This design was run with modified .lib files in place of the original ASAP7 PDK's. Gate delays, capacitances and power were changed (see the excerpt below), so these are not the results of the original ASAP7. The PDK's .lef, .gds and wire RC files are unchanged.

<file path="src/rtl/pattern_capture_ctrl.sv">
// Capture-run sequencer: arms the pattern generator, waits for a masked
// trigger, then gates the analyzer for a capture window and counts matches.
module pattern_capture_ctrl #(
    parameter int WIDTH   = 3,
    parameter int CNT_W   = 8,
    parameter int TIMEOUT = 255
) (
    input  logic             clk,
    input  logic             reset,
    input  logic             start,
    input  logic             abort,
    input  logic [WIDTH-1:0] trig_mask,
    input  logic [WIDTH-1:0] trig_value,
    input  logic [CNT_W-1:0] pretrig_len,
    input  logic [CNT_W-1:0] capture_len,
    input  logic [WIDTH-1:0] gen_patterns,
    input  logic             match_detected,
    output logic             gen_enable,
    output logic             analyzer_enable,
    output logic             busy,
    output logic             done,
    output logic             triggered,
    output logic             timed_out,
    output logic             aborted,
    output logic [CNT_W-1:0] match_count
);

    localparam int TO_W = (TIMEOUT < 2) ? 1 : $clog2(TIMEOUT);
    localparam logic [TO_W-1:0] TO_LAST = TO_W'(TIMEOUT - 1);

    typedef enum logic [2:0] {
        S_IDLE, S_ARM, S_WAIT, S_CAP, S_DONE
    } state_t;

    state_t           state_q, state_d;
    logic [WIDTH-1:0] mask_q, mask_d;
    logic [WIDTH-1:0] value_q, value_d;
    logic [CNT_W-1:0] arm_q, arm_d;
    logic [CNT_W-1:0] cap_q, cap_d;
    logic [TO_W-1:0]  to_q, to_d;
    logic [CNT_W-1:0] match_q, match_d;
    logic             trig_q, trig_d;
    logic             tout_q, tout_d;
    logic             abrt_q, abrt_d;
    logic             hit;

    assign hit = ((gen_patterns ^ value_q) & mask_q) == '0;

    always_comb begin
        state_d = state_q;
        mask_d  = mask_q;
        value_d = value_q;
        arm_d   = arm_q;
        cap_d   = cap_q;
        to_d    = to_q;
        match_d = match_q;
        trig_d  = trig_q;
        tout_d  = tout_q;
        abrt_d  = abrt_q;
        unique case (state_q)
            S_IDLE: begin
                if (start) begin
                    mask_d  = trig_mask;
                    value_d = trig_value;
                    cap_d   = (capture_len == '0) ? CNT_W'(1) : capture_len;
                    arm_d   = pretrig_len;
                    to_d    = '0;
                    match_d = '0;
                    trig_d  = 1'b0;
                    tout_d  = 1'b0;
                    abrt_d  = 1'b0;
                    state_d = (pretrig_len != '0) ? S_ARM : S_WAIT;
                end
            end
            S_ARM: begin
                if (abort) begin
                    abrt_d  = 1'b1;
                    state_d = S_DONE;
                end else if (arm_q <= CNT_W'(1)) begin
                    state_d = S_WAIT;
                end else begin
                    arm_d = arm_q - 1'b1;
                end
            end
            S_WAIT: begin
                if (abort) begin
                    abrt_d  = 1'b1;
                    state_d = S_DONE;
                end else if (hit) begin
                    trig_d  = 1'b1;
                    state_d = S_CAP;
                end else if (to_q == TO_LAST) begin
                    tout_d  = 1'b1;
                    state_d = S_DONE;
                end else begin
                    to_d = to_q + 1'b1;
                end
            end
            S_CAP: begin
                if (abort) begin
                    abrt_d  = 1'b1;
                    state_d = S_DONE;
                end else begin
                    // saturate rather than wrap
                    if (match_detected && match_q != '1)
                        match_d = match_q + 1'b1;
                    if (cap_q <= CNT_W'(1))
                        state_d = S_DONE;
                    else
                        cap_d = cap_q - 1'b1;
                end
            end
            S_DONE:  state_d = S_IDLE;
            default: state_d = S_IDLE;
        endcase
    end

    always_ff @(posedge clk or negedge reset) begin
        if (!reset) begin
            state_q <= S_IDLE;
            mask_q  <= '0;
            value_q <= '0;
            arm_q   <= '0;
            cap_q   <= '0;
            to_q    <= '0;
            match_q <= '0;
            trig_q  <= 1'b0;
            tout_q  <= 1'b0;
            abrt_q  <= 1'b0;
        end else begin
            state_q <= state_d;
            mask_q  <= mask_d;
            value_q <= value_d;
            arm_q   <= arm_d;
            cap_q   <= cap_d;
            to_q    <= to_d;
            match_q <= match_d;
            trig_q  <= trig_d;
            tout_q  <= tout_d;
            abrt_q  <= abrt_d;
        end
    end

    assign busy            = state_q inside {S_ARM, S_WAIT, S_CAP};
    assign gen_enable      = busy;
    assign analyzer_enable = state_q == S_CAP;
    assign done            = state_q == S_DONE;
    assign triggered       = trig_q;
    assign timed_out       = tout_q;
    assign aborted         = abrt_q;
    assign match_count     = match_q;

endmodule

</file>
<file path="config.mk">
export PLATFORM = asap7
export DESIGN_NAME = pattern_capture_ctrl
export DESIGN_NICKNAME = d
export VERILOG_FILES = /design/src/rtl/pattern_capture_ctrl.sv
export SDC_FILE = /design/constraint.sdc
export NUM_CORES = 1
export LEC_CHECK = 0
export ABC_AREA = 1
export BC_NLDM_LIB_FILES = /design/modified/asap7sc7p5t_AO_RVT_FF_nldm_211120.lib /design/modified/asap7sc7p5t_INVBUF_RVT_FF_nldm_220122.lib /design/modified/asap7sc7p5t_OA_RVT_FF_nldm_211120.lib /design/modified/asap7sc7p5t_SIMPLE_RVT_FF_nldm_211120.lib /design/modified/asap7sc7p5t_SEQ_RVT_FF_nldm_220123.lib
export BUFFER_PORTS_ARGS = -buffer_cell BUFx2_ASAP7_75t_R
export CAP_MARGIN = 30
export CORE_MARGIN = 1.2
export CORE_UTILIZATION = 40
export CORNER = BC
export CTS_CLUSTER_DIAMETER = 40
export DETAILED_ROUTE_END_ITERATION = 8
export GPL_TIMING_DRIVEN = 0
export PLACE_DENSITY = 0.61
export RECOVER_POWER = 25
export SYNTH_ARGS = -nofsm -noshare
export SYNTH_HDL_FRONTEND = slang
export SYNTH_SLANG_ARGS = --single-unit
</file>
<file path="constraint.sdc">
# times in ps, capacitances in fF
create_clock -name clk -period 220 [get_ports clk]
set_clock_uncertainty 15 [all_clocks]
set_input_delay 22 -clock clk [delete_from_list [all_inputs] [get_ports clk]]
set_output_delay 22 -clock clk [all_outputs]
set_load 1 [all_outputs]
</file>
<file path="asap7_excerpts/config.mk">
# From asap7/config.mk (excerpt)
# The design's config.mk overrides what is set with ?=.
export DONT_USE_CELLS          = *x1p*_ASAP7* *xp*_ASAP7*
export DONT_USE_CELLS          += SDF* ICG*
export PLACE_DENSITY ?= 0.60
export MIN_ROUTING_LAYER       ?= M2
export MIN_CLK_ROUTING_LAYER   ?= M4
export MAX_ROUTING_LAYER       ?= M7
</file>
<file path="asap7_excerpts/tech.lef">
# From asap7/lef/asap7_tech_1x_201209.lef (excerpt)
LAYER M1
  TYPE ROUTING ;
  DIRECTION VERTICAL ;
  PITCH 0.036 ;
  WIDTH 0.018 ;
END M1
LAYER M2
  TYPE ROUTING ;
  DIRECTION HORIZONTAL ;
  WIDTH 0.018 ;
  PITCH 0.045 0.036 ;
END M2
LAYER M3
  TYPE ROUTING ;
  DIRECTION VERTICAL ;
  PITCH 0.036 ;
  WIDTH 0.018 ;
END M3
LAYER M4
  TYPE ROUTING ;
  DIRECTION HORIZONTAL ;
  PITCH 0.048 ;
  WIDTH 0.024 ;
END M4
LAYER M5
  TYPE ROUTING ;
  DIRECTION VERTICAL ;
  PITCH 0.048 ;
  WIDTH 0.024 ;
END M5
LAYER M6
  TYPE ROUTING ;
  DIRECTION HORIZONTAL ;
  PITCH 0.064 ;
  WIDTH 0.032 ;
END M6
LAYER M7
  TYPE ROUTING ;
  DIRECTION VERTICAL ;
  PITCH 0.064 ;
  WIDTH 0.032 ;
  TYPE ROUTING ;
  DIRECTION VERTICAL ;
END M7
# From asap7/lef/asap7sc7p5t_28_R_1x_220121a.lef (excerpt)
SITE asap7sc7p5t
  CLASS CORE ;
  SIZE 0.054 BY 0.270 ;
END asap7sc7p5t
</file>
<file path="asap7_excerpts/setRC.tcl">
# From asap7/setRC.tcl (excerpt)
# Resistance in kohm and capacitance in fF, per um of wire. Final timing uses extracted values instead.
set_layer_rc -layer M2 -resistance 4.62311E-02 -capacitance 1.84542E-01
set_layer_rc -layer M3 -resistance 3.63251E-02 -capacitance 1.53955E-01
set_layer_rc -layer M4 -resistance 2.03083E-02 -capacitance 1.89434E-01
set_layer_rc -layer M5 -resistance 1.93005E-02 -capacitance 1.71593E-01
set_layer_rc -layer M6 -resistance 1.18619E-02 -capacitance 1.76146E-01
set_layer_rc -layer M7 -resistance 1.25311E-02 -capacitance 1.47030E-01
set_wire_rc -signal -resistance 3.23151E-02 -capacitance 1.73323E-01
set_wire_rc -clock -resistance 5.13971E-02 -capacitance 1.44549E-01
</file>
<file path="asap7_excerpts/modified/cells.lib">
/* modified .lib: these are not the original PDK's values */
/* Excerpt of the modified library that the flow read. Cells: for some kinds of gate, the type with
   the most instances after synthesis (run 1). It also covers part of the worst setup path after
   layout (run 1). Delay tables are given for some arcs of that path, cut to the rows and columns
   near its slews and loads. Where several tables fit an arc's edges, the slowest sets its delay;
   tables that set no delay on this path are left out. The other tables are samples, cut to their
   first index points. All files have the units and conditions of the first. Other cells, attributes
   and tables are omitted. */
/* /design/modified/asap7sc7p5t_AO_RVT_FF_nldm_211120.lib (modified) */
library (asap7sc7p5t_AO_RVT_FF_nldm_211120) {
  delay_model : table_lookup;
  capacitive_load_unit (1,ff);
  leakage_power_unit : "1pW";
  time_unit : "1ps";
  voltage_unit : "1V";
  nom_voltage : 0.77;
  lu_table_template (delay_template_7x7_x1) {
    variable_1 : input_net_transition;
    variable_2 : total_output_net_capacitance;
  }
  power_lut_template (power_template_7x7_x1) {
    variable_1 : input_transition_time;
    variable_2 : total_output_net_capacitance;
  }
  cell (AO21x1_ASAP7_75t_R) {
    area : 0.08748;
    leakage_power () {
      value : 55.7703;
    }
    pin (Y) {
      direction : output;
      function : "(A1 * A2) + (B)";
      max_capacitance : 46.08;
      internal_power () {
        related_pin : "B";
        when : "(!A1 * !A2)";
        rise_power (power_template_7x7_x1) {
          index_1 ("5, 10");
          index_2 ("0.72, 1.44, 2.88");
          values ( \
            "0.198055, 0.207373, 0.215453", \
            "0.188545, 0.196212, 0.204576" \
          );
        }
      }
    }
    pin (A1) {
      direction : input;
      capacitance : 0.558007;
      rise_capacitance : 0.558007;
      fall_capacitance : 0.550437;
    }
    pin (A2) {
      direction : input;
      capacitance : 0.570756;
      rise_capacitance : 0.570756;
      fall_capacitance : 0.570601;
    }
    pin (B) {
      direction : input;
      capacitance : 0.571017;
      rise_capacitance : 0.564136;
      fall_capacitance : 0.571017;
    }
  }
  cell (AOI21x1_ASAP7_75t_R) {
    area : 0.11664;
    pin (Y) {
      direction : output;
      function : "(!A1 * !B) + (!A2 * !B)";
      max_capacitance : 23.04;
      timing () {
        related_pin : "B";
        timing_sense : negative_unate;
        timing_type : combinational;
        when : "(A1 * !A2)";
        cell_fall (delay_template_7x7_x1) {
          index_1 ("10, 20");
          index_2 ("2.88, 5.76");
          values ( \
            "9.17175, 13.5748", \
            "11.6162, 16.2188" \
          );
        }
      }
    }
    pin (A1) {
      direction : input;
      capacitance : 1.11581;
      rise_capacitance : 1.10095;
      fall_capacitance : 1.11581;
    }
    pin (A2) {
      direction : input;
      capacitance : 0.980793;
      rise_capacitance : 0.979956;
      fall_capacitance : 0.980793;
    }
    pin (B) {
      direction : input;
      capacitance : 1.11746;
      rise_capacitance : 1.11746;
      fall_capacitance : 1.11522;
    }
  }
}
/* /design/modified/asap7sc7p5t_INVBUF_RVT_FF_nldm_220122.lib (modified) */
library (asap7sc7p5t_INVBUF_RVT_FF_nldm_211120) {
  lu_table_template (delay_template_7x7_x1) {
    variable_1 : input_net_transition;
    variable_2 : total_output_net_capacitance;
  }
  cell (BUFx3_ASAP7_75t_R) {
    area : 0.08748;
    leakage_power () {
      value : 120.028;
    }
    pin (Y) {
      direction : output;
      function : "A";
      max_capacitance : 92.16;
    }
    pin (A) {
      direction : input;
      capacitance : 0.658837;
      rise_capacitance : 0.658698;
      fall_capacitance : 0.658837;
    }
  }
  cell (BUFx6f_ASAP7_75t_R) {
    area : 0.1458;
    pin (Y) {
      direction : output;
      function : "A";
      max_capacitance : 184.32;
      timing () {
        related_pin : "A";
        timing_sense : positive_unate;
        timing_type : combinational;
        cell_rise (delay_template_7x7_x1) {
          index_1 ("10, 20, 40");
          index_2 ("2.88, 5.76, 11.52, 23.04");
          values ( \
            "14.5409, 16.4676, 19.7873, 25.9353", \
            "17.4311, 19.3801, 22.7142, 28.8995", \
            "21.3905, 23.3942, 26.8118, 32.9949" \
          );
        }
      }
    }
    pin (A) {
      direction : input;
      capacitance : 1.2665;
      rise_capacitance : 1.2665;
      fall_capacitance : 1.26314;
    }
  }
  cell (INVx1_ASAP7_75t_R) {
    area : 0.04374;
    leakage_power () {
      value : 30.9854;
    }
    pin (Y) {
      direction : output;
      function : "!A";
      max_capacitance : 46.08;
      timing () {
        related_pin : "A";
        timing_sense : negative_unate;
        timing_type : combinational;
        cell_rise (delay_template_7x7_x1) {
          index_1 ("5, 10");
          index_2 ("0.72, 1.44");
          values ( \
            "5.71435, 7.88715", \
            "7.34051, 9.73738" \
          );
        }
      }
    }
    pin (A) {
      direction : input;
      capacitance : 0.55381;
      rise_capacitance : 0.553779;
      fall_capacitance : 0.55381;
    }
  }
}
/* /design/modified/asap7sc7p5t_OA_RVT_FF_nldm_211120.lib (modified) */
library (asap7sc7p5t_OA_RVT_FF_nldm_211120) {
  lu_table_template (delay_template_7x7_x1) {
    variable_1 : input_net_transition;
    variable_2 : total_output_net_capacitance;
  }
  cell (OAI21x1_ASAP7_75t_R) {
    area : 0.11664;
    leakage_power () {
      value : 99.8163;
    }
    pin (Y) {
      direction : output;
      function : "(!A1 * !A2) + (!B)";
      max_capacitance : 46.08;
      timing () {
        related_pin : "A1";
        timing_sense : negative_unate;
        timing_type : combinational;
        cell_rise (delay_template_7x7_x1) {
          index_1 ("5, 10");
          index_2 ("0.72, 1.44");
          values ( \
            "8.53899, 10.6848", \
            "10.2251, 12.3372" \
          );
        }
      }
    }
    pin (A1) {
      direction : input;
      capacitance : 1.01615;
      rise_capacitance : 1.01615;
      fall_capacitance : 1.00443;
    }
    pin (A2) {
      direction : input;
      capacitance : 0.884714;
      rise_capacitance : 0.88364;
      fall_capacitance : 0.884714;
    }
    pin (B) {
      direction : input;
      capacitance : 1.13069;
      rise_capacitance : 1.13018;
      fall_capacitance : 1.13069;
    }
  }
}
/* /design/modified/asap7sc7p5t_SIMPLE_RVT_FF_nldm_211120.lib (modified) */
library (asap7sc7p5t_SIMPLE_RVT_FF_nldm_250407) {
  lu_table_template (delay_template_7x7) {
    variable_1 : input_net_transition;
    variable_2 : total_output_net_capacitance;
  }
  power_lut_template (power_template_7x7) {
    variable_1 : input_transition_time;
    variable_2 : total_output_net_capacitance;
  }
  cell (AND2x2_ASAP7_75t_R) {
    area : 0.08748;
    cell_leakage_power : 83.1644;
    leakage_power () {
      value : 83.1644;
    }
    pin (Y) {
      direction : output;
      function : "(A * B)";
      max_capacitance : 92.16;
      timing () {
        related_pin : "A";
        timing_sense : positive_unate;
        timing_type : combinational;
        cell_rise (delay_template_7x7) {
          index_1 ("5, 10");
          index_2 ("1.44, 2.88");
          values ( \
            "12.4608, 14.5945", \
            "13.2926, 15.4242" \
          );
        }
      }
    }
    pin (A) {
      direction : input;
      capacitance : 0.576838;
      rise_capacitance : 0.576838;
      fall_capacitance : 0.565321;
    }
    pin (B) {
      direction : input;
      capacitance : 0.588551;
      rise_capacitance : 0.587662;
      fall_capacitance : 0.588551;
    }
  }
  cell (NAND2x1_ASAP7_75t_R) {
    area : 0.08748;
    cell_leakage_power : 48.9253;
    leakage_power () {
      value : 48.9253;
    }
    pin (Y) {
      direction : output;
      function : "(!A) + (!B)";
      max_capacitance : 46.08;
    }
    pin (A) {
      direction : input;
      capacitance : 0.971082;
      rise_capacitance : 0.971082;
      fall_capacitance : 0.940779;
    }
    pin (B) {
      direction : input;
      capacitance : 0.972495;
      rise_capacitance : 0.971046;
      fall_capacitance : 0.972495;
    }
  }
  cell (NAND2x2_ASAP7_75t_R) {
    area : 0.1458;
    pin (Y) {
      direction : output;
      function : "(!A) + (!B)";
      max_capacitance : 92.16;
      timing () {
        related_pin : "B";
        timing_sense : negative_unate;
        timing_type : combinational;
        cell_rise (delay_template_7x7) {
          index_1 ("5, 10, 20, 40");
          index_2 ("1.44, 2.88, 5.76, 11.52");
          values ( \
            "6.15227, 8.18922, 12.0601, 19.5628", \
            "7.68528, 9.74064, 13.63, 21.1827", \
            "9.86519, 12.5759, 16.8955, 24.4731", \
            "13.0666, 16.5899, 22.2599, 31.1414" \
          );
        }
      }
    }
    pin (A) {
      direction : input;
      capacitance : 1.88918;
      rise_capacitance : 1.88918;
      fall_capacitance : 1.83257;
    }
    pin (B) {
      direction : input;
      capacitance : 1.99958;
      rise_capacitance : 1.99616;
      fall_capacitance : 1.99958;
    }
  }
  cell (NOR2x1_ASAP7_75t_R) {
    area : 0.08748;
    cell_leakage_power : 29.8174;
    leakage_power () {
      value : 29.8174;
    }
    pin (Y) {
      direction : output;
      function : "(!A * !B)";
      max_capacitance : 46.08;
      internal_power () {
        related_pin : "B";
        rise_power (power_template_7x7) {
          index_1 ("5, 10");
          index_2 ("0.72, 1.44, 2.88");
          values ( \
            "0.874165, 0.894367, 0.910616", \
            "0.851704, 0.868458, 0.890536" \
          );
        }
      }
    }
    pin (A) {
      direction : input;
      capacitance : 0.838869;
      rise_capacitance : 0.810618;
      fall_capacitance : 0.838869;
    }
    pin (B) {
      direction : input;
      capacitance : 0.850226;
      rise_capacitance : 0.850226;
      fall_capacitance : 0.848717;
    }
  }
  cell (NOR2x2_ASAP7_75t_R) {
    area : 0.1458;
    pin (Y) {
      direction : output;
      function : "(!A * !B)";
      max_capacitance : 92.16;
      timing () {
        related_pin : "A";
        timing_sense : negative_unate;
        timing_type : combinational;
        cell_rise (delay_template_7x7) {
          index_1 ("20, 40");
          index_2 ("5.76, 11.52");
          values ( \
            "14.5565, 21.3439", \
            "17.6683, 25.3934" \
          );
        }
        cell_fall (delay_template_7x7) {
          index_1 ("5, 10, 20");
          index_2 ("1.44, 2.88");
          values ( \
            "6.23938, 7.8589", \
            "7.60199, 9.23805", \
            "9.64404, 11.718" \
          );
        }
      }
    }
    pin (A) {
      direction : input;
      capacitance : 1.6234;
      rise_capacitance : 1.56986;
      fall_capacitance : 1.6234;
    }
    pin (B) {
      direction : input;
      capacitance : 1.71447;
      rise_capacitance : 1.71447;
      fall_capacitance : 1.71122;
    }
  }
  cell (OR4x1_ASAP7_75t_R) {
    area : 0.10206;
    cell_leakage_power : 58.0466;
    leakage_power () {
      value : 58.0466;
    }
    pin (Y) {
      direction : output;
      function : "(A) + (B) + (C) + (D)";
      max_capacitance : 46.08;
      timing () {
        related_pin : "A";
        timing_sense : positive_unate;
        timing_type : combinational;
        cell_rise (delay_template_7x7) {
          index_1 ("5, 10");
          index_2 ("0.72, 1.44, 2.88");
          values ( \
            "9.46495, 11.4192, 15.0843", \
            "10.8173, 12.7739, 16.4497" \
          );
        }
      }
    }
    pin (A) {
      direction : input;
      capacitance : 0.459851;
      rise_capacitance : 0.459851;
      fall_capacitance : 0.458766;
    }
    pin (B) {
      direction : input;
      capacitance : 0.429551;
      rise_capacitance : 0.421501;
      fall_capacitance : 0.429551;
    }
    pin (C) {
      direction : input;
      capacitance : 0.428634;
      rise_capacitance : 0.419766;
      fall_capacitance : 0.428634;
    }
    pin (D) {
      direction : input;
      capacitance : 0.44131;
      rise_capacitance : 0.431669;
      fall_capacitance : 0.44131;
    }
  }
  cell (TIEHIx1_ASAP7_75t_R) {
    area : 0.04374;
    cell_leakage_power : 0.536205;
    leakage_power () {
      value : 0.536205;
    }
    pin (H) {
      direction : output;
      function : "1";
    }
  }
  cell (XOR2x2_ASAP7_75t_R) {
    area : 0.16038;
    cell_leakage_power : 108.827;
    leakage_power () {
      value : 108.827;
    }
    pin (Y) {
      direction : output;
      function : "(A * !B) + (!A * B)";
      max_capacitance : 92.16;
      timing () {
        related_pin : "A";
        timing_sense : non_unate;
        timing_type : combinational;
        cell_rise (delay_template_7x7) {
          index_1 ("5, 10, 20");
          index_2 ("1.44, 2.88, 5.76");
          values ( \
            "18.0726, 20.0952, 23.5384", \
            "19.2206, 21.2465, 24.6889", \
            "21.2171, 23.2447, 26.6893" \
          );
        }
      }
    }
    pin (A) {
      direction : input;
      capacitance : 0.796661;
      rise_capacitance : 0.734975;
      fall_capacitance : 0.796661;
    }
    pin (B) {
      direction : input;
      capacitance : 0.865392;
      rise_capacitance : 0.865392;
      fall_capacitance : 0.86016;
    }
  }
}
/* /design/modified/asap7sc7p5t_SEQ_RVT_FF_nldm_220123.lib (modified) */
library (asap7sc7p5t_SEQ_RVT_FF_nldm_220123) {
  lu_table_template (delay_template_7x7) {
    variable_1 : input_net_transition;
    variable_2 : total_output_net_capacitance;
  }
  power_lut_template (passive_power_template_7x1) {
    variable_1 : input_transition_time;
  }
  cell (DFFASRHQNx1_ASAP7_75t_R) {
    area : 0.37908;
    leakage_power () {
      value : 154.444;
    }
    pin (QN) {
      direction : output;
      function : "IQN";
      max_capacitance : 46.08;
      timing () {
        related_pin : "CLK";
        timing_sense : non_unate;
        timing_type : rising_edge;
        cell_rise (delay_template_7x7) {
          index_1 ("5, 10, 20, 40");
          index_2 ("0.72, 1.44, 2.88");
          values ( \
            "52.0909, 57.0709, 65.2906", \
            "54.2272, 59.2214, 67.4451", \
            "58.0452, 63.04, 71.263", \
            "63.6013, 68.5766, 76.8019" \
          );
        }
      }
    }
    pin (CLK) {
      direction : input;
      capacitance : 0.407553;
      rise_capacitance : 0.407553;
      fall_capacitance : 0.407396;
      internal_power () {
        when : "(!D * !RESETN * !SETN * !QN)";
        rise_power (passive_power_template_7x1) {
          index_1 ("5, 10, 20");
          values ( \
            "0.545235, 0.537346, 0.529704" \
          );
        }
      }
    }
    pin (D) {
      direction : input;
      capacitance : 0.504977;
      rise_capacitance : 0.504977;
      fall_capacitance : 0.502614;
    }
    pin (RESETN) {
      direction : input;
      capacitance : 0.650356;
      rise_capacitance : 0.650356;
      fall_capacitance : 0.648245;
    }
    pin (SETN) {
      direction : input;
      capacitance : 0.943213;
      rise_capacitance : 0.941309;
      fall_capacitance : 0.943213;
    }
    ff (IQN,IQNN) {
      clear : "!SETN";
      clocked_on : "CLK";
      next_state : "!D";
      preset : "!RESETN";
    }
  }
}
</file>
# results with the modified .lib
Word-level counts from Yosys, hierarchy flattened
Index checks and enable logic that the tools add are counted.
Word-level totals
  flip-flop bits (word level): 44
  bits of input ports: 30
  output and inout port bits: 15
Cells by class
  $add $sub $neg: 4
  magnitude comparators: 2
  equality and inequality tests: 21
  mux-type cells: 37
  bitwise logic cells: 2
  reductions and logical operators: 20
Operators with widths (count)
  two-way mux 8 bit: 13
  case mux 8 bit (2 select lines): 4
  two-way mux 3 bit: 8
  != test 2 bit, second input constant: 10
  AND reduction 4 bit: 5
  adder 8 x 1 -> 8 bit, second input constant: 2
  <= comparator 8 x 1 -> 1 bit, second input constant: 2
  subtractor 8 x 1 -> 8 bit, second input constant: 2
  case mux 3 bit (4 select lines): 1
  AND reduction 5 bit: 2
  equality test 8 bit, second input constant: 1
  zero test 8 bit: 1
  != test 8 bit, second input constant: 1
  nonzero test 2 bit: 4
  nonzero test 8 bit: 1
  two-way mux 1 bit: 7
  equality test 3 x 2 -> 1 bit, second input constant: 2
  zero test 3 bit: 2
  case mux 1 bit (2 select lines): 3
  != test 2 x 1 -> 1 bit, second input constant: 2
  != test 4 bit, second input constant: 1
  AND 3 bit: 1
  equality test 3 x 1 -> 1 bit, second input constant: 1
  equality test 3 bit, second input constant: 1
  9 further kinds: 9

Longest topological paths before layout
Gate-level depths: netlist (run 1).
  depth in word-level cells: 6
  gate-level depth with buffers: 10
  mapped depth without buffers: 9

Worst setup path after synthesis (run 1)
No wires, ideal clock.
  path kind: register -> register
  from: register state_q[0]
  to: register arm_q[1]
  library setup time: 20.5 ps
  arrival: 201.6 ps
  data required time: 184.5 ps
  setup slack: -17.1 ps
  cell stages (with the launch flop): 11
  path buffers: 1
  clock period less this slack: 237.1 ps
  path through: DFFASRHQNx1 INVx4 NAND2x2 NOR2x2 INVx6 NOR2x2 NOR2x2 NOR2x2 BUFx6f NOR2x1 AO21x2
Between the ends
  word-level cells in the longest chain between the ends: 3
  elaborated cells between the ends (all ways): 8
  classes of those cells: eq/ne: 4; mux: 1; reduce/logical: 3
RTL lines
  start: declaration: line 35  | state_t state_q, state_d;
  start signal: assignment: line 131  | state_q <= state_d;
  equality test 3 x 1 -> 1 bit or zero test 3 bit (tied branches): line 60  | unique case (state_q)
  != test 2 bit (no line) or nonzero test 2 bit (tied branches)
  AND reduction 4 bit (no line)
  end signal: assignment: line 134  | arm_q <= arm_d;
  end: declaration: line 38  | logic [CNT_W-1:0] arm_q, arm_d;
Parallel ways exist; a longest one is shown, timed or not.
A chain may end at the register's enable or synchronous reset.

Worst setup path after layout (run 1)
  from: register state_q[0]
  to: register match_q[6] (netlist: match_count[6])
Between the ends
  word-level cells in the longest chain between the ends: 3
  elaborated cells between the ends (all ways): 8
  classes of those cells: eq/ne: 4; mux: 1; reduce/logical: 3
RTL lines
  equality test 3 x 2 -> 1 bit or zero test 3 bit (tied branches): line 60
  != test 2 x 1 -> 1 bit (no line) (tied with other cells)
  AND reduction 4 bit (no line)
  end signal: assignment: line 137  | match_q <= match_d;
  end: declaration: line 41  | logic [CNT_W-1:0] match_q, match_d;
Parallel ways exist; a longest one is shown, timed or not.

The excerpt's cells in the synthesized netlist (run 1)
Cells by type
  NOR2x1: count 75, total area 6.561 µm²
  DFFASRHQNx1: count 44, total area 16.680 µm²
  INVx1: count 37, total area 1.618 µm²
  AO21x1: count 33, total area 2.887 µm²
  AOI21x1: count 31, total area 3.616 µm²
  NAND2x1: count 30, total area 2.624 µm²
  AND2x2: count 21, total area 1.837 µm²
  XOR2x2: count 11, total area 1.764 µm²
  OAI21x1: count 11, total area 1.283 µm²
  NOR2x2: count 8, total area 1.166 µm²
  NAND2x2: count 5, total area 0.729 µm²
  BUFx3: count 3, total area 0.262 µm²
  BUFx6f: count 2, total area 0.292 µm²
  OR4x1: count 1, total area 0.102 µm²
  TIEHIx1: count 1, total area 0.044 µm²
  other types (17): count 65, total area 7.727 µm²
  total: count 378, total area 49.193 µm²

Worst setup path after layout (run 1), arc by arc
With extracted wires. A load is pins plus wire; the timer also models wire resistance, so a delay can differ from the table's value at that load.
Launch
  path kind: register -> register
  clock arrival at the launching flip-flop: 46.8 ps
Arc by arc
  DFFASRHQNx1: pins CLK->QN, edges rise->rise, wire delay to the input 0.0 ps, slew at the input 18.0 ps, fanout 1, load capacitance 1.30 fF, arc delay 61.2 ps
  BUFx6f: pins A->Y, edges rise->rise, wire delay to the input 0.1 ps, slew at the input 24.3 ps, fanout 5, load capacitance 6.63 fF, arc delay 20.5 ps
  BUFx6f: pins A->Y, edges rise->rise, wire delay to the input 0.6 ps, slew at the input 12.2 ps, fanout 2, load capacitance 2.53 fF, arc delay 14.9 ps
  NOR2x2: pins A->Y, edges rise->fall, wire delay to the input 0.3 ps, slew at the input 6.9 ps, fanout 2, load capacitance 2.73 fF, arc delay 8.1 ps
  NAND2x2: pins B->Y, edges fall->rise, wire delay to the input 0.2 ps, slew at the input 10.2 ps, fanout 2, load capacitance 2.92 fF, arc delay 9.7 ps
  NOR2x2: pins B->Y, edges rise->fall, wire delay to the input 0.5 ps, slew at the input 14.6 ps, fanout 3, load capacitance 4.15 fF, arc delay 10.6 ps
  NAND2x2: pins A->Y, edges fall->rise, wire delay to the input 0.2 ps, slew at the input 16.9 ps, fanout 2, load capacitance 2.21 fF, arc delay 12.1 ps
  AOI21x1: pins B->Y, edges rise->fall, wire delay to the input 0.2 ps, slew at the input 13.3 ps, fanout 3, load capacitance 4.25 fF, arc delay 11.8 ps
  NOR2x2: pins A->Y, edges fall->rise, wire delay to the input 0.9 ps, slew at the input 24.1 ps, fanout 7, load capacitance 9.02 fF, arc delay 18.7 ps
  NOR2x1: pins A->Y, edges rise->fall, wire delay to the input 0.6 ps, slew at the input 31.6 ps, fanout 1, load capacitance 1.21 fF, arc delay 12.9 ps
  AOI21x1: pins B->Y, edges fall->rise, wire delay to the input 0.1 ps, slew at the input 13.8 ps, fanout 1, load capacitance 0.60 fF, arc delay 8.1 ps
At the end point
  arrival: 239.4 ps
  data required time: 235.5 ps
  setup slack: -3.9 ps

# results with the modified .lib
==> flow_summary.rst, run 1 <==
.. list-table::
   :header-rows: 1

   * - Metric
     - Value
   * - Result of the run
     - finished, violations left
   * - Failing checks
     - hold timing, setup timing
   * - M2 Use GR
     - 0.1451
   * - Insertion delay of the later-clocked pin in the worst-skew pair
     - 48 ps
   * - All-layer global routing usage
     - 0.06605
   * - Final period utilization
     - 1.018
   * - Final net count
     - between 500 and 600
   * - Ys async rst share
     - 1.000
   * - Final setup violating endpoints
     - 4
   * - Worst vdd ir
     - 21.39 mV
   * - Top cell type's share of synthesized area
     - 0.3391
   * - Largest fanout of any net on the critical path
     - 7
   * - Crit. End Element
     - flop
   * - Total overflow reported by the global router
     - 0
   * - Post-synthesis sequential area ratio
     - 0.3391
   * - Mean post-synth cell area
     - about 0.13 µm²
   * - Number of standard-cell rows in the floorplan
     - 40
   * - H-Tree Level Count
     - 2
   * - Clock power frac
     - 0.086
   * - RR Startpoint
     - state_q[0]
   * - End point of the critical path
     - match_count[6]
   * - Final weighted congestion in routability-driven placement
     - roughly 0.52
   * - Final number of max-transition violations
     - 0
   * - # IOs
     - 45
   * - Pin count of the biggest net entering global routing
     - 45
   * - Antenna diode count
     - 0
   * - Maximum capacitance violations
     - 0
   * - Crit-path cells
     - BUFx6f -> BUFx6f -> NOR2x2 -> NAND2x2 -> NOR2x2 -> NAND2x2 -> AOI21x1 -> NOR2x2 -> NOR2x1 -> AOI21x1
   * - Total power divided by cell area
     - 38520 nW/µm²
   * - Delay of the slowest cell on the worst path
     - 61 ps
   * - Number of warnings reported in the yosys synthesis log
     - 1
   * - FF-to-FF path depth
     - 10
   * - Critical path depth
     - 10
   * - Remaining max-slew budget at the tightest pin
     - 0.5618
   * - Internal Dissipation
     - about 1700 µW
   * - Starting DRT DRC Count
     - 60
   * - DIE WIDTH
     - 13.49 µm
   * - Ys flop type
     - DFFASRHQNx1_ASAP7_75t_R
   * - M3 wire length
     - about 500 µm
   * - Category of cells accounting for the largest share of critical-path delay
     - simple AND/OR/NAND/NOR gates
   * - Worst Path Class, Setup
     - flop to flop
   * - Synth cell types
     - 32
   * - Data arrival time of the worst path
     - approximately 240 ps
   * - Area of the core
     - around 120 µm²
   * - Wire length on M4
     - roughly 47 µm
   * - Post-route cell area
     - around 65 µm²
   * - Effective utilization at floorplan
     - 0.4135
   * - Hold slack final
     - -1.848 ps
   * - Buffer depth of the longest clock path
     - 2
   * - Worst Path Required
     - 235 ps
   * - Sum of routed wire segments on M2
     - between 300 and 400 µm
   * - Main area contributors after synthesis
     - DFFASRHQNx1_ASAP7_75t_R 34%, NOR2x1_ASAP7_75t_R 13%, AOI21x1_ASAP7_75t_R 7.4%
   * - Clock sinks
     - 44
   * - Final Critical Period
     - about 220 ps
   * - Clock-pin transition on the worst setup and hold timing paths
     - between 15 and 20 ps
   * - Average wire per standard cell
     - between 1.5 and 2 µm
   * - Standard cell area after detailed placement
     - 56.70 µm²
   * - Static leakage power
     - between 0.02 and 0.03 µW
   * - Vias after detailed routing
     - between 3000 and 4000
   * - Unrepaired setup endpoints after global routing
     - yes
   * - Slowest stage cell on the critical path
     - DFFASRHQNx1_ASAP7_75t_R
   * - DIE HEIGHT
     - about 13 µm
   * - Top cell type by total area after synthesis
     - DFFASRHQNx1_ASAP7_75t_R
   * - CTS tree
     - done
   * - Combinational Power Share
     - 0.609
   * - Most heavily used metal layer in global routing
     - M2
   * - Number of global-route vias before repair
     - approximately 3600
   * - Worst reg-to-reg setup slack
     - -4 ps
   * - List of most frequent post-synthesis cells
     - 75 x NOR2x1_ASAP7_75t_R, 44 x DFFASRHQNx1_ASAP7_75t_R, 37 x INVx1_ASAP7_75t_R
   * - GR M4 Demand/Resource
     - 0.01597
   * - Sum of negative setup slack
     - -6.328 ps
   * - Cell with the most instances after synthesis
     - NOR2x1_ASAP7_75t_R
   * - Critical Path Most Common Cell
     - NOR2x2_ASAP7_75t_R
   * - Maximum frequency from static timing analysis
     - approximately 4500 MHz
   * - Gate count after technology mapping
     - 378
   * - Proportion of layout cells with a drive suffix above 1
     - 0.3978
   * - Area of the die
     - around 180 µm²
   * - Wire length reported by the detailed router
     - 983 µm
   * - Buffer type at the clock tree root
     - BUFx4_ASAP7_75t_R
   * - Syn-to-layout area delta
     - 31.86%
   * - Transition time of the tightest slew-check pin
     - roughly 140 ps
   * - GR M3 Demand/Resource
     - 0.1371
   * - Seq pwr share
     - 0.305
   * - Number of design rule violations left after detail routing
     - 0
   * - HPWL after detailed placement
     - just under 700 µm
   * - Number of register bits inferred by synthesis
     - 44
   * - Sw frac
     - 0.3163
   * - Number of vias per cell
     - 5.901
   * - Worst setup startpoint
     - state_q[0]
   * - 1st-pass router iterations
     - 2
   * - Antenna Violating Nets Remaining
     - 0
   * - Terminus of the critical flop-to-flop path
     - match_count[6]
   * - CP bufs+invs
     - 2
   * - Inserted Clock Buffers
     - 5
   * - Smallest setup slack after layout
     - -3.906 ps
   * - Sw Pwr
     - 790.3 µW
   * - Critical path startpoint category
     - flop
   * - Global-route wire length before repair
     - ~1600 µm
   * - Post-synthesis cell area
     - around 50 µm²
   * - Count of input and output buffers
     - 44
   * - Final Hold Violating Endpoints
     - 7
   * - Hold Path Class
     - input port to async pin
==> logic make-up (layout without fill, tap and decap cells) <==
group,Yosys count,after routing,synth area share
AOI/OAI and AO/OA,94,94,0.2063
xor gates and xnor gates,20,20,0.06520
buffers and inverters,53,189,0.06076
DFF,44,44,0.3391
other,1,44,0.0008892
and+or+nand+nor,166,167,0.3278
==> power groups by stage <==
| stage | sequential (µW) | clock [µW] | combinational, µW |
|---|---|---|---|
| detailed placement | 798 | 0 | 1280 |
| global route | 771 | 226 | 1580 |
| global placement | 798 | 0 | 1270 |
| finish | 763 | 214 | 1520 |
| CTS | 765 | 218 | 1460 |
| floorplan | 785 | 0 | 1140 |
==> flip-flops by register name, summed over array words and instances, names as in the netlist <==
| name | flops |
|---|---|
| timed_out | 1 |
| value_q | 3 |
| triggered | 1 |
| state_q | 3 |
| cap_q | 8 |
| arm_q | 8 |
| to_q | 8 |
| mask_q | 3 |
| aborted | 1 |
| match_count | 8 |
==> metal layers <==
| layer | vias up | share of wire |
|---|---|---|
| M7 | - | 0 |
| M6 | 0 | 0 |
| M5 | 0 | 0.047 |
| M4 | 37 | 0.048 |
| M3 | 115 | 0.50 |
| M2 | 2085 | 0.40 |
| M1 | 1528 | - |
==> cell type report <==
class,instances,area [µm²]
repair buffers,131,10.28
repair inverters,1,0.07290
clock buffers,7,0.8602
inverters,45,2.274
well taps,80,2.333
multi-input cells,281,29.93
fillers,692,54.11
plain buffers,5,0.5103
tie cells,44,1.925
flip-flops and latches,44,16.68
==> timing repair <==
action / in CTS / in global routing
resized for setup: 13 / 4
pin swaps: 6 / 23
cloned: 0 / 2
hold endpoints to repair: 77 / 0
setup buffers: 18 / 9
hold buffers: 60 / 0
endpoints found under the setup margin: 42 / 36
==> stage by stage <==
stage | std cells | power, µW | setup slack [ps] | hold slack (ps) | utilization
floorplan | 421 | 1921 | -17.10 | -16.83 | -
global placement | 545 | 2068 | -35.95 | 16.89 | 0.4766
detailed placement | 545 | 2076 | -36.24 | 17.21 | 0.4766
CTS | 628 | 2447 | -6.984 | 0.6557 | 0.5375
global route | 638 | 2576 | -9.621 | 2.255 | 0.5452
finish | 638 | 2499 | -3.906 | -1.848 | 0.5452
==> placed cells by master, fill, tap and decap left out, drive strengths merged, types with 2 or more instances in the layout <==
cell type,Yosys,final
BUF,8,143
OAI21,11,11
TIEHI,1,44
OA21,5,5
AO21,38,38
NAND2,35,35
NOR3,7,7
AO22,2,2
DFFASRHQN,44,44
INV,45,46
AOI22,3,3
XNOR2,9,9
AND3,14,14
NOR2,83,84
XOR2,11,11
AOI211,3,3
NAND3,4,4
AOI21,31,31
AND2,21,21
==> worst min path at each step <==
stage                        startpoint    endpoint  depth (start not counted)  slack, ps
after floorplan                   reset     aborted                          0        -17
after global placement     trig_mask[0]   mask_q[0]                          2         17
after detailed placement  trig_value[0]  value_q[0]                          2         17
after CTS                         abort     to_q[6]                          6        0.7
after global routing              abort     to_q[6]                          6          2
final                             reset     to_q[4]                          3         -2
==> tightest hold or removal path, stage by stage <==
cell	delay (ps)
BUFx2_ASAP7_75t_R	11
BUFx2_ASAP7_75t_R	13
BUFx2_ASAP7_75t_R	59
Power figures use the tool's default switching activity.
==> run 2: changes to the inputs <==
- CTS_BUF_LIST: not set -> BUFx2_ASAP7_75t_R
# results with the modified .lib
==> flow_summary.rst, run 2 (synthesis gave the netlist of run 1 again) <==
.. list-table::
   :header-rows: 1

   * - Metric
     - Value
   * - Post-route cell area
     - 65.80 µm² (was 64.87 µm²)
   * - Final Hold Violating Endpoints
     - 0 (was 7)
   * - Worst Path Required
     - 233 ps (was 235 ps)
   * - Proportion of layout cells with a drive suffix above 1
     - 0.4137 (was 0.3978)
   * - DIE WIDTH
     - 13.49 µm (unchanged)
   * - Pwr Total
     - 2478 µW (was 2499 µW)
   * - Total power divided by cell area
     - 37670 nW/µm² (was 38520 nW/µm²)
   * - Remaining max-slew budget at the tightest pin
     - 0.5580 (was 0.5618)
   * - Layout Utilization
     - 0.5531 (was 0.5452)
   * - Area of the die
     - 182.0 µm² (unchanged)
   * - Smallest setup slack after layout
     - -2.246 ps (was -3.906 ps)
   * - Count of input and output buffers
     - 44 (unchanged)
   * - Static leakage power
     - 0.02911 µW (was 0.02801 µW)
   * - Standard cell area after detailed placement
     - 56.70 µm² (unchanged)
   * - Antenna diode count
     - 0 (unchanged)
   * - Sum of negative setup slack
     - -3.752 ps (was -6.328 ps)
   * - Worst reg-to-reg setup slack
     - -2 ps (was -4 ps)
   * - Number of global-route vias before repair
     - 3628 (was 3636)
   * - DIE HEIGHT
     - 13.49 µm (unchanged)
   * - Starting DRT DRC Count
     - 90 (was 60)
   * - Pin count of the biggest net entering global routing
     - 45 (unchanged)
   * - Number of vias per cell
     - 5.863 (was 5.901)
   * - Data arrival time of the worst path
     - 236 ps (was 239 ps)
   * - Clock-pin transition on the worst setup and hold timing paths
     - 29 ps (was 19 ps)
   * - Result of the run
     - finished, violations left (unchanged)
   * - CTS tree
     - done (unchanged)
   * - Final number of max-transition violations
     - 0 (unchanged)
   * - HPWL after detailed placement
     - 685.8 µm (unchanged)
   * - All-layer global routing usage
     - 0.06671 (was 0.06605)
   * - Unrepaired setup endpoints after global routing
     - yes (unchanged)
   * - Final net count
     - 598 (was 588)
   * - Effective utilization at floorplan
     - 0.4135 (unchanged)
   * - Filler Cell Count
     - 691 (was 692)
   * - Area of the core
     - 119.0 µm² (unchanged)
   * - Highest routed layer
     - M5 (unchanged)
   * - Buffer type at the clock tree root
     - BUFx2_ASAP7_75t_R (was BUFx4_ASAP7_75t_R)
   * - Worst vdd ir
     - 23.06 mV (was 21.39 mV)
   * - Maximum frequency from static timing analysis
     - 4500 MHz (was 4466 MHz)
   * - # IOs
     - 45 (unchanged)
   * - Critical path startpoint category
     - flop (unchanged)
   * - Number of standard-cell rows in the floorplan
     - 40 (unchanged)
   * - Inserted Clock Buffers
     - 5 (unchanged)
   * - 1st-pass router iterations
     - 4 (was 2)
   * - Wire length on M4
     - 53 µm (was 47 µm)
   * - Transition time of the tightest slew-check pin
     - 141.4 ps (was 140.2 ps)
   * - Syn-to-layout area delta
     - 33.76% (was 31.86%)
   * - Average wire per standard cell
     - 1.534 µm (was 1.541 µm)
   * - Number of design rule violations left after detail routing
     - 0 (unchanged)
   * - Insertion delay of the later-clocked pin in the worst-skew pair
     - 46 ps (was 48 ps)
   * - Number of cells on the worst hold path
     - 6
   * - Largest fanout of any net on the critical path
     - 7 (unchanged)
   * - Failing checks
     - setup timing (was hold timing, setup timing)
   * - Final setup violating endpoints
     - 3 (was 4)
   * - Hold Path Class
     - input port to flop (was input port to async pin)
   * - Buffer depth of the longest clock path
     - 2 (unchanged)
   * - Clock sinks
     - 44 (unchanged)
   * - Antenna Violating Nets Remaining
     - 0 (unchanged)
   * - Final weighted congestion in routability-driven placement
     - 0.5173 (unchanged)
   * - Crit. End Element
     - flop (unchanged)
   * - Final Critical Period
     - 222.2 ps (was 223.9 ps)
   * - FF-to-FF path depth
     - 10 (unchanged)
   * - Most common library cell in the layout ignoring fill and taps
     - BUFx2_ASAP7_75t_R (unchanged)
   * - Total overflow reported by the global router
     - 0 (unchanged)
   * - Worst Path Class, Setup
     - flop to flop (unchanged)
   * - Commonest non-fill, non-tap cells in the layout
     - 106 x BUFx2_ASAP7_75t_R, 72 x NOR2x1_ASAP7_75t_R, 44 x DFFASRHQNx1_ASAP7_75t_R, 44 x TIEHIx1_ASAP7_75t_R, 37 x INVx1_ASAP7_75t_R (was 104 x BUFx2_ASAP7_75t_R, 73 x NOR2x1_ASAP7_75t_R, 44 x DFFASRHQNx1_ASAP7_75t_R, 44 x TIEHIx1_ASAP7_75t_R, 37 x INVx1_ASAP7_75t_R)
   * - Final period utilization
     - 1.010 (was 1.018)
   * - Wire length reported by the detailed router
     - 994 µm (was 983 µm)
   * - Sum of routed wire segments on M2
     - 394 µm (was 393 µm)
   * - M3 wire length
     - 499 µm (was 495 µm)
   * - Maximum capacitance violations
     - 0 (unchanged)
   * - Global-route wire length before repair
     - 1595 µm (was 1583 µm)
   * - Vias after detailed routing
     - 3799 (was 3765)
   * - H-Tree Level Count
     - 2 (unchanged)
run 2: changes by cell type in the layout (fill, tap and decap cells not counted), sizes merged:
cell	change
BUF	+8
INV	+2
run 2: repair_timing:
action                                  in CTS  in global routing
endpoints found under the setup margin      45                 38
gates resized for setup                     18                  9
hold buffers                                60                  0
endpoints found under the hold margin       77                  0
pin swaps                                    7                 14
gates cloned                                 0                  2
setup buffers                               20                 17
run 2: final timing paths:
| path | start | to |
|---|---|---|
| worst max-delay path | state_q[2] | match_count[6] |
| worst min-delay path | abort | to_q[6] |
| worst max register to register | state_q[2] | match_count[6] |
| worst min register to register | match_count[6] | match_count[6] |
| max in group asynchronous | reset | cap_q[5] |
| min in group asynchronous | reset | to_q[4] |
run 2: worst max-delay path, cell delays in order (launching register included):
cell	delay, ps
DFFASRHQNx1_ASAP7_75t_R	60
BUFx3_ASAP7_75t_R	24
INVx4_ASAP7_75t_R	12
NOR2x2_ASAP7_75t_R	9
NAND2x2_ASAP7_75t_R	12
NOR2x2_ASAP7_75t_R	11
NAND2x2_ASAP7_75t_R	10
AOI21x1_ASAP7_75t_R	12
NOR2x2_ASAP7_75t_R	19
NOR2x1_ASAP7_75t_R	11
AOI21x1_ASAP7_75t_R	8
run 2: layer usage:
metal / vias to the layer above / global-route usage
M1: 1548 / -
M2: 2076 / 0.1455
M3: 136 / 0.1391
M4: 39 / 0.01662
M5: 0 / 0.02363
M6: 0 / 0
M7: - / 0
run 2: area by class of cell:
cell class / instances / area [µm²] / area share
buffer: 5 / 0.5103 / 0.007755
clock buffer: 5 / 0.3645 / 0.005540
clock inverter: 2 / 0.1166 / 0.001773
inverter: 45 / 2.274 / 0.03457
multi-input combinational: 281 / 30.06 / 0.4569
sequential: 44 / 16.68 / 0.2535
tap: 80 / 2.333 / 0.03545
tie: 44 / 1.925 / 0.02925
timing repair buffer: 141 / 11.46 / 0.1742
timing repair inverter: 1 / 0.07290 / 0.001108
run 2: through the flow:
step	setup slack [ps]	hold slack, ps	instances
after floorplan	-17.10	-16.83	421
after global placement	-35.95	16.89	545
after detailed placement	-36.24	17.21	545
after CTS	-7.538	0.9915	630
after global routing	-9.439	0.7678	648
final	-2.246	2.453	648
run 2: where the power goes:
| part | internal [µW] | total, µW | switching [µW] | leakage, µW |
|---|---|---|---|---|
| Clock | 44.8 | 131 | 85.9 | 0.000262 |
| Sequential | 666 | 756 | 90.3 | 0.00393 |
| Combinational | 966 | 1590 | 626 | 0.0249 |
| Total | 1680 | 2480 | 802 | 0.0291 |
==> run 3: changes to the inputs <==
- BUFFER_PORTS_ARGS: -buffer_cell BUFx2_ASAP7_75t_R -> -buffer_cell BUFx4_ASAP7_75t_R
# results with the modified .lib
==> flow_summary.rst, run 3 (synthesis gave the netlist of run 1 again) <==
.. list-table::
   :header-rows: 1

   * - Metric
     - Value
   * - DIE WIDTH
     - 13.49 µm (unchanged)
   * - Worst setup startpoint
     - state_q[0] (was state_q[2])
   * - Total power divided by cell area
     - 37340 nW/µm² (was 37670 nW/µm²)
   * - Final period utilization
     - 1.016 (was 1.010)
   * - Effective utilization at floorplan
     - 0.4135 (unchanged)
   * - # IOs
     - 45 (unchanged)
   * - Failing checks
     - setup timing (unchanged)
   * - Final setup violating endpoints
     - 9 (was 3)
   * - Syn-to-layout area delta
     - 35.60% (was 33.76%)
   * - Count of input and output buffers
     - 44 (unchanged)
   * - Area of the die
     - 182.0 µm² (unchanged)
   * - Number of global-route vias before repair
     - 3593 (was 3628)
   * - Maximum frequency from static timing analysis
     - 4474 MHz (was 4500 MHz)
   * - Proportion of layout cells with a drive suffix above 1
     - 0.4110 (was 0.4137)
   * - Worst Path Required
     - 233 ps (about the same)
   * - Average wire per standard cell
     - 1.564 µm (was 1.534 µm)
   * - Clock-pin transition on the worst setup and hold timing paths
     - 30 ps (was 29 ps)
   * - Transition time of the tightest slew-check pin
     - 151.3 ps (was 141.4 ps)
   * - Buffer type at the clock tree root
     - BUFx2_ASAP7_75t_R (unchanged)
   * - Terminus of the critical flop-to-flop path
     - match_count[6] (unchanged)
   * - Buffer depth of the longest clock path
     - 2 (unchanged)
   * - Vias after detailed routing
     - 3757 (was 3799)
   * - Result of the run
     - finished, violations left (unchanged)
   * - Most heavily used metal layer in global routing
     - M2 (unchanged)
   * - Final number of max-transition violations
     - 0 (unchanged)
   * - Antenna diode count
     - 0 (unchanged)
   * - Number of design rule violations left after detail routing
     - 0 (unchanged)
   * - All-layer global routing usage
     - 0.06734 (was 0.06671)
   * - Final Hold Violating Endpoints
     - 0 (unchanged)
   * - Total overflow reported by the global router
     - 0 (unchanged)
   * - Smallest setup slack after layout
     - -3.507 ps (was -2.246 ps)
   * - RR Startpoint
     - state_q[0] (was state_q[2])
   * - M2 Use GR
     - 0.1473 (was 0.1455)
   * - Crit. End Element
     - flop (unchanged)
   * - Worst vdd ir
     - 22.20 mV (was 23.06 mV)
   * - End point of the critical path
     - match_count[6] (unchanged)
   * - Insertion delay of the later-clocked pin in the worst-skew pair
     - 46 ps (about the same)
   * - Final Critical Period
     - 223.5 ps (was 222.2 ps)
   * - Number of vias per cell
     - 5.852 (was 5.863)
   * - Hold Path Class
     - input port to flop (unchanged)
   * - HPWL after detailed placement
     - 698.9 µm (was 685.8 µm)
   * - Wire length reported by the detailed router
     - 1004 µm (was 994 µm)
   * - Area of the core
     - 119.0 µm² (unchanged)
   * - Static leakage power
     - 0.03029 µW (was 0.02911 µW)
   * - Starting DRT DRC Count
     - 52 (was 90)
   * - DIE HEIGHT
     - 13.49 µm (unchanged)
   * - Largest fanout of any net on the critical path
     - 7 (unchanged)
   * - 1st-pass router iterations
     - 3 (was 4)
   * - Final net count
     - 592 (was 598)
   * - Worst reg-to-reg setup slack
     - -4 ps (was -2 ps)
   * - Pin count of the biggest net entering global routing
     - 45 (unchanged)
   * - Data arrival time of the worst path
     - 237 ps (was 236 ps)
   * - Antenna Violating Nets Remaining
     - 0 (unchanged)
   * - Min-Delay Startpoint
     - pretrig_len[6] (was abort)
   * - CTS tree
     - done (unchanged)
   * - FF-to-FF path depth
     - 10 (unchanged)
   * - Critical path startpoint category
     - flop (unchanged)
   * - GR M3 Demand/Resource
     - 0.1391 (unchanged)
   * - Layout Utilization
     - 0.5607 (was 0.5531)
   * - Final weighted congestion in routability-driven placement
     - 0.5278 (was 0.5173)
   * - Unrepaired setup endpoints after global routing
     - yes (unchanged)
   * - Worst Path Class, Setup
     - flop to flop (unchanged)
   * - Inserted Clock Buffers
     - 5 (unchanged)
   * - Maximum capacitance violations
     - 0 (unchanged)
   * - Global-route wire length before repair
     - 1611 µm (was 1595 µm)
   * - Sum of negative setup slack
     - -13.62 ps (was -3.752 ps)
   * - Most common library cell in the layout ignoring fill and taps
     - NOR2x1_ASAP7_75t_R (was BUFx2_ASAP7_75t_R)
   * - Number of standard-cell rows in the floorplan
     - 40 (unchanged)
   * - Commonest non-fill, non-tap cells in the layout
     - 72 x NOR2x1_ASAP7_75t_R, 61 x BUFx2_ASAP7_75t_R, 44 x DFFASRHQNx1_ASAP7_75t_R, 44 x TIEHIx1_ASAP7_75t_R, 40 x BUFx4_ASAP7_75t_R (was 106 x BUFx2_ASAP7_75t_R, 72 x NOR2x1_ASAP7_75t_R, 44 x DFFASRHQNx1_ASAP7_75t_R, 44 x TIEHIx1_ASAP7_75t_R, 37 x INVx1_ASAP7_75t_R)
   * - H-Tree Level Count
     - 2 (unchanged)
   * - GR M4 Demand/Resource
     - 0.01947 (was 0.01662)
   * - Remaining max-slew budget at the tightest pin
     - 0.5273 (was 0.5580)
   * - Clock sinks
     - 44 (unchanged)
## run 3: area by class of cell
| type | count | area, µm² |
|---|---|---|
| well taps | 80 | 2.333 |
| plain buffers | 5 | 0.5686 |
| fillers | 692 | 52.27 |
| tie cells | 44 | 1.925 |
| repair buffers | 135 | 12.17 |
| inverters | 45 | 2.333 |
| flip-flops and latches | 44 | 16.68 |
| clock inverters | 2 | 0.1166 |
| repair inverters | 1 | 0.08748 |
| multi-input cells | 281 | 30.12 |
| clock buffers | 5 | 0.3645 |
## run 3: power breakdown
group / internal, µW / leakage (µW) / switching [µW]
Combinational: 978 / 0.0261 / 619
Sequential: 666 / 0.00393 / 97.4
Clock: 44.8 / 0.000262 / 85.7
Total: 1690 / 0.0303 / 802
## run 3: timing repair
action                     CTS  global route
hold buffers                53             2
resized for setup           19            15
pin swaps                   10             9
gates cloned                 0             2
hold endpoints to repair    72             2
setup buffers               25            11
setup endpoints to repair   42            39
## run 3: routing by layer
metal  wire length (µm)  share of wire
M7                    0              0
M6                    0              0
M5                   40          0.040
M4                   50          0.050
M3                  523           0.52
M2                  389           0.39
## run 3: critical path, cell delays in order (launching register included)
cell and delay, ps:
DFFASRHQNx1_ASAP7_75t_R 61, BUFx3_ASAP7_75t_R 22, BUFx6f_ASAP7_75t_R 16, NOR2x2_ASAP7_75t_R 8, NAND2x2_ASAP7_75t_R 12, NOR2x2_ASAP7_75t_R 11, NAND2x2_ASAP7_75t_R 11, AOI21x1_ASAP7_75t_R 12
NOR2x2_ASAP7_75t_R 19, NOR2x1_ASAP7_75t_R 11, AOI21x1_ASAP7_75t_R 8
## run 3: how the worst min path moves through the flow
stage / endpoint / slack (ps) / cells past startpoint
floorplan: aborted / -17 / 0
global placement: to_q[4] / 17 / 1
detailed placement: to_q[4] / 17 / 1
CTS: aborted / 0.4 / 4
global route: arm_q[6] / 1 / 5
finish: arm_q[6] / 4 / 5
## run 3: metrics by stage
step           setup slack (ps)  hold slack [ps]  instance area (µm²)  instances  power, µW
2_1_floorplan            -17.10           -16.83                51.16        421       1921
3_3_place_gp             -35.56            17.36                57.98        545       2100
3_5_place_dp             -35.72            16.67                57.98        545       2109
4_1_cts                  -6.794           0.4405                65.14        628       2400
5_1_grt                  -10.74            1.279                66.70        642       2571
6_report                 -3.507            4.498                66.70        642       2491
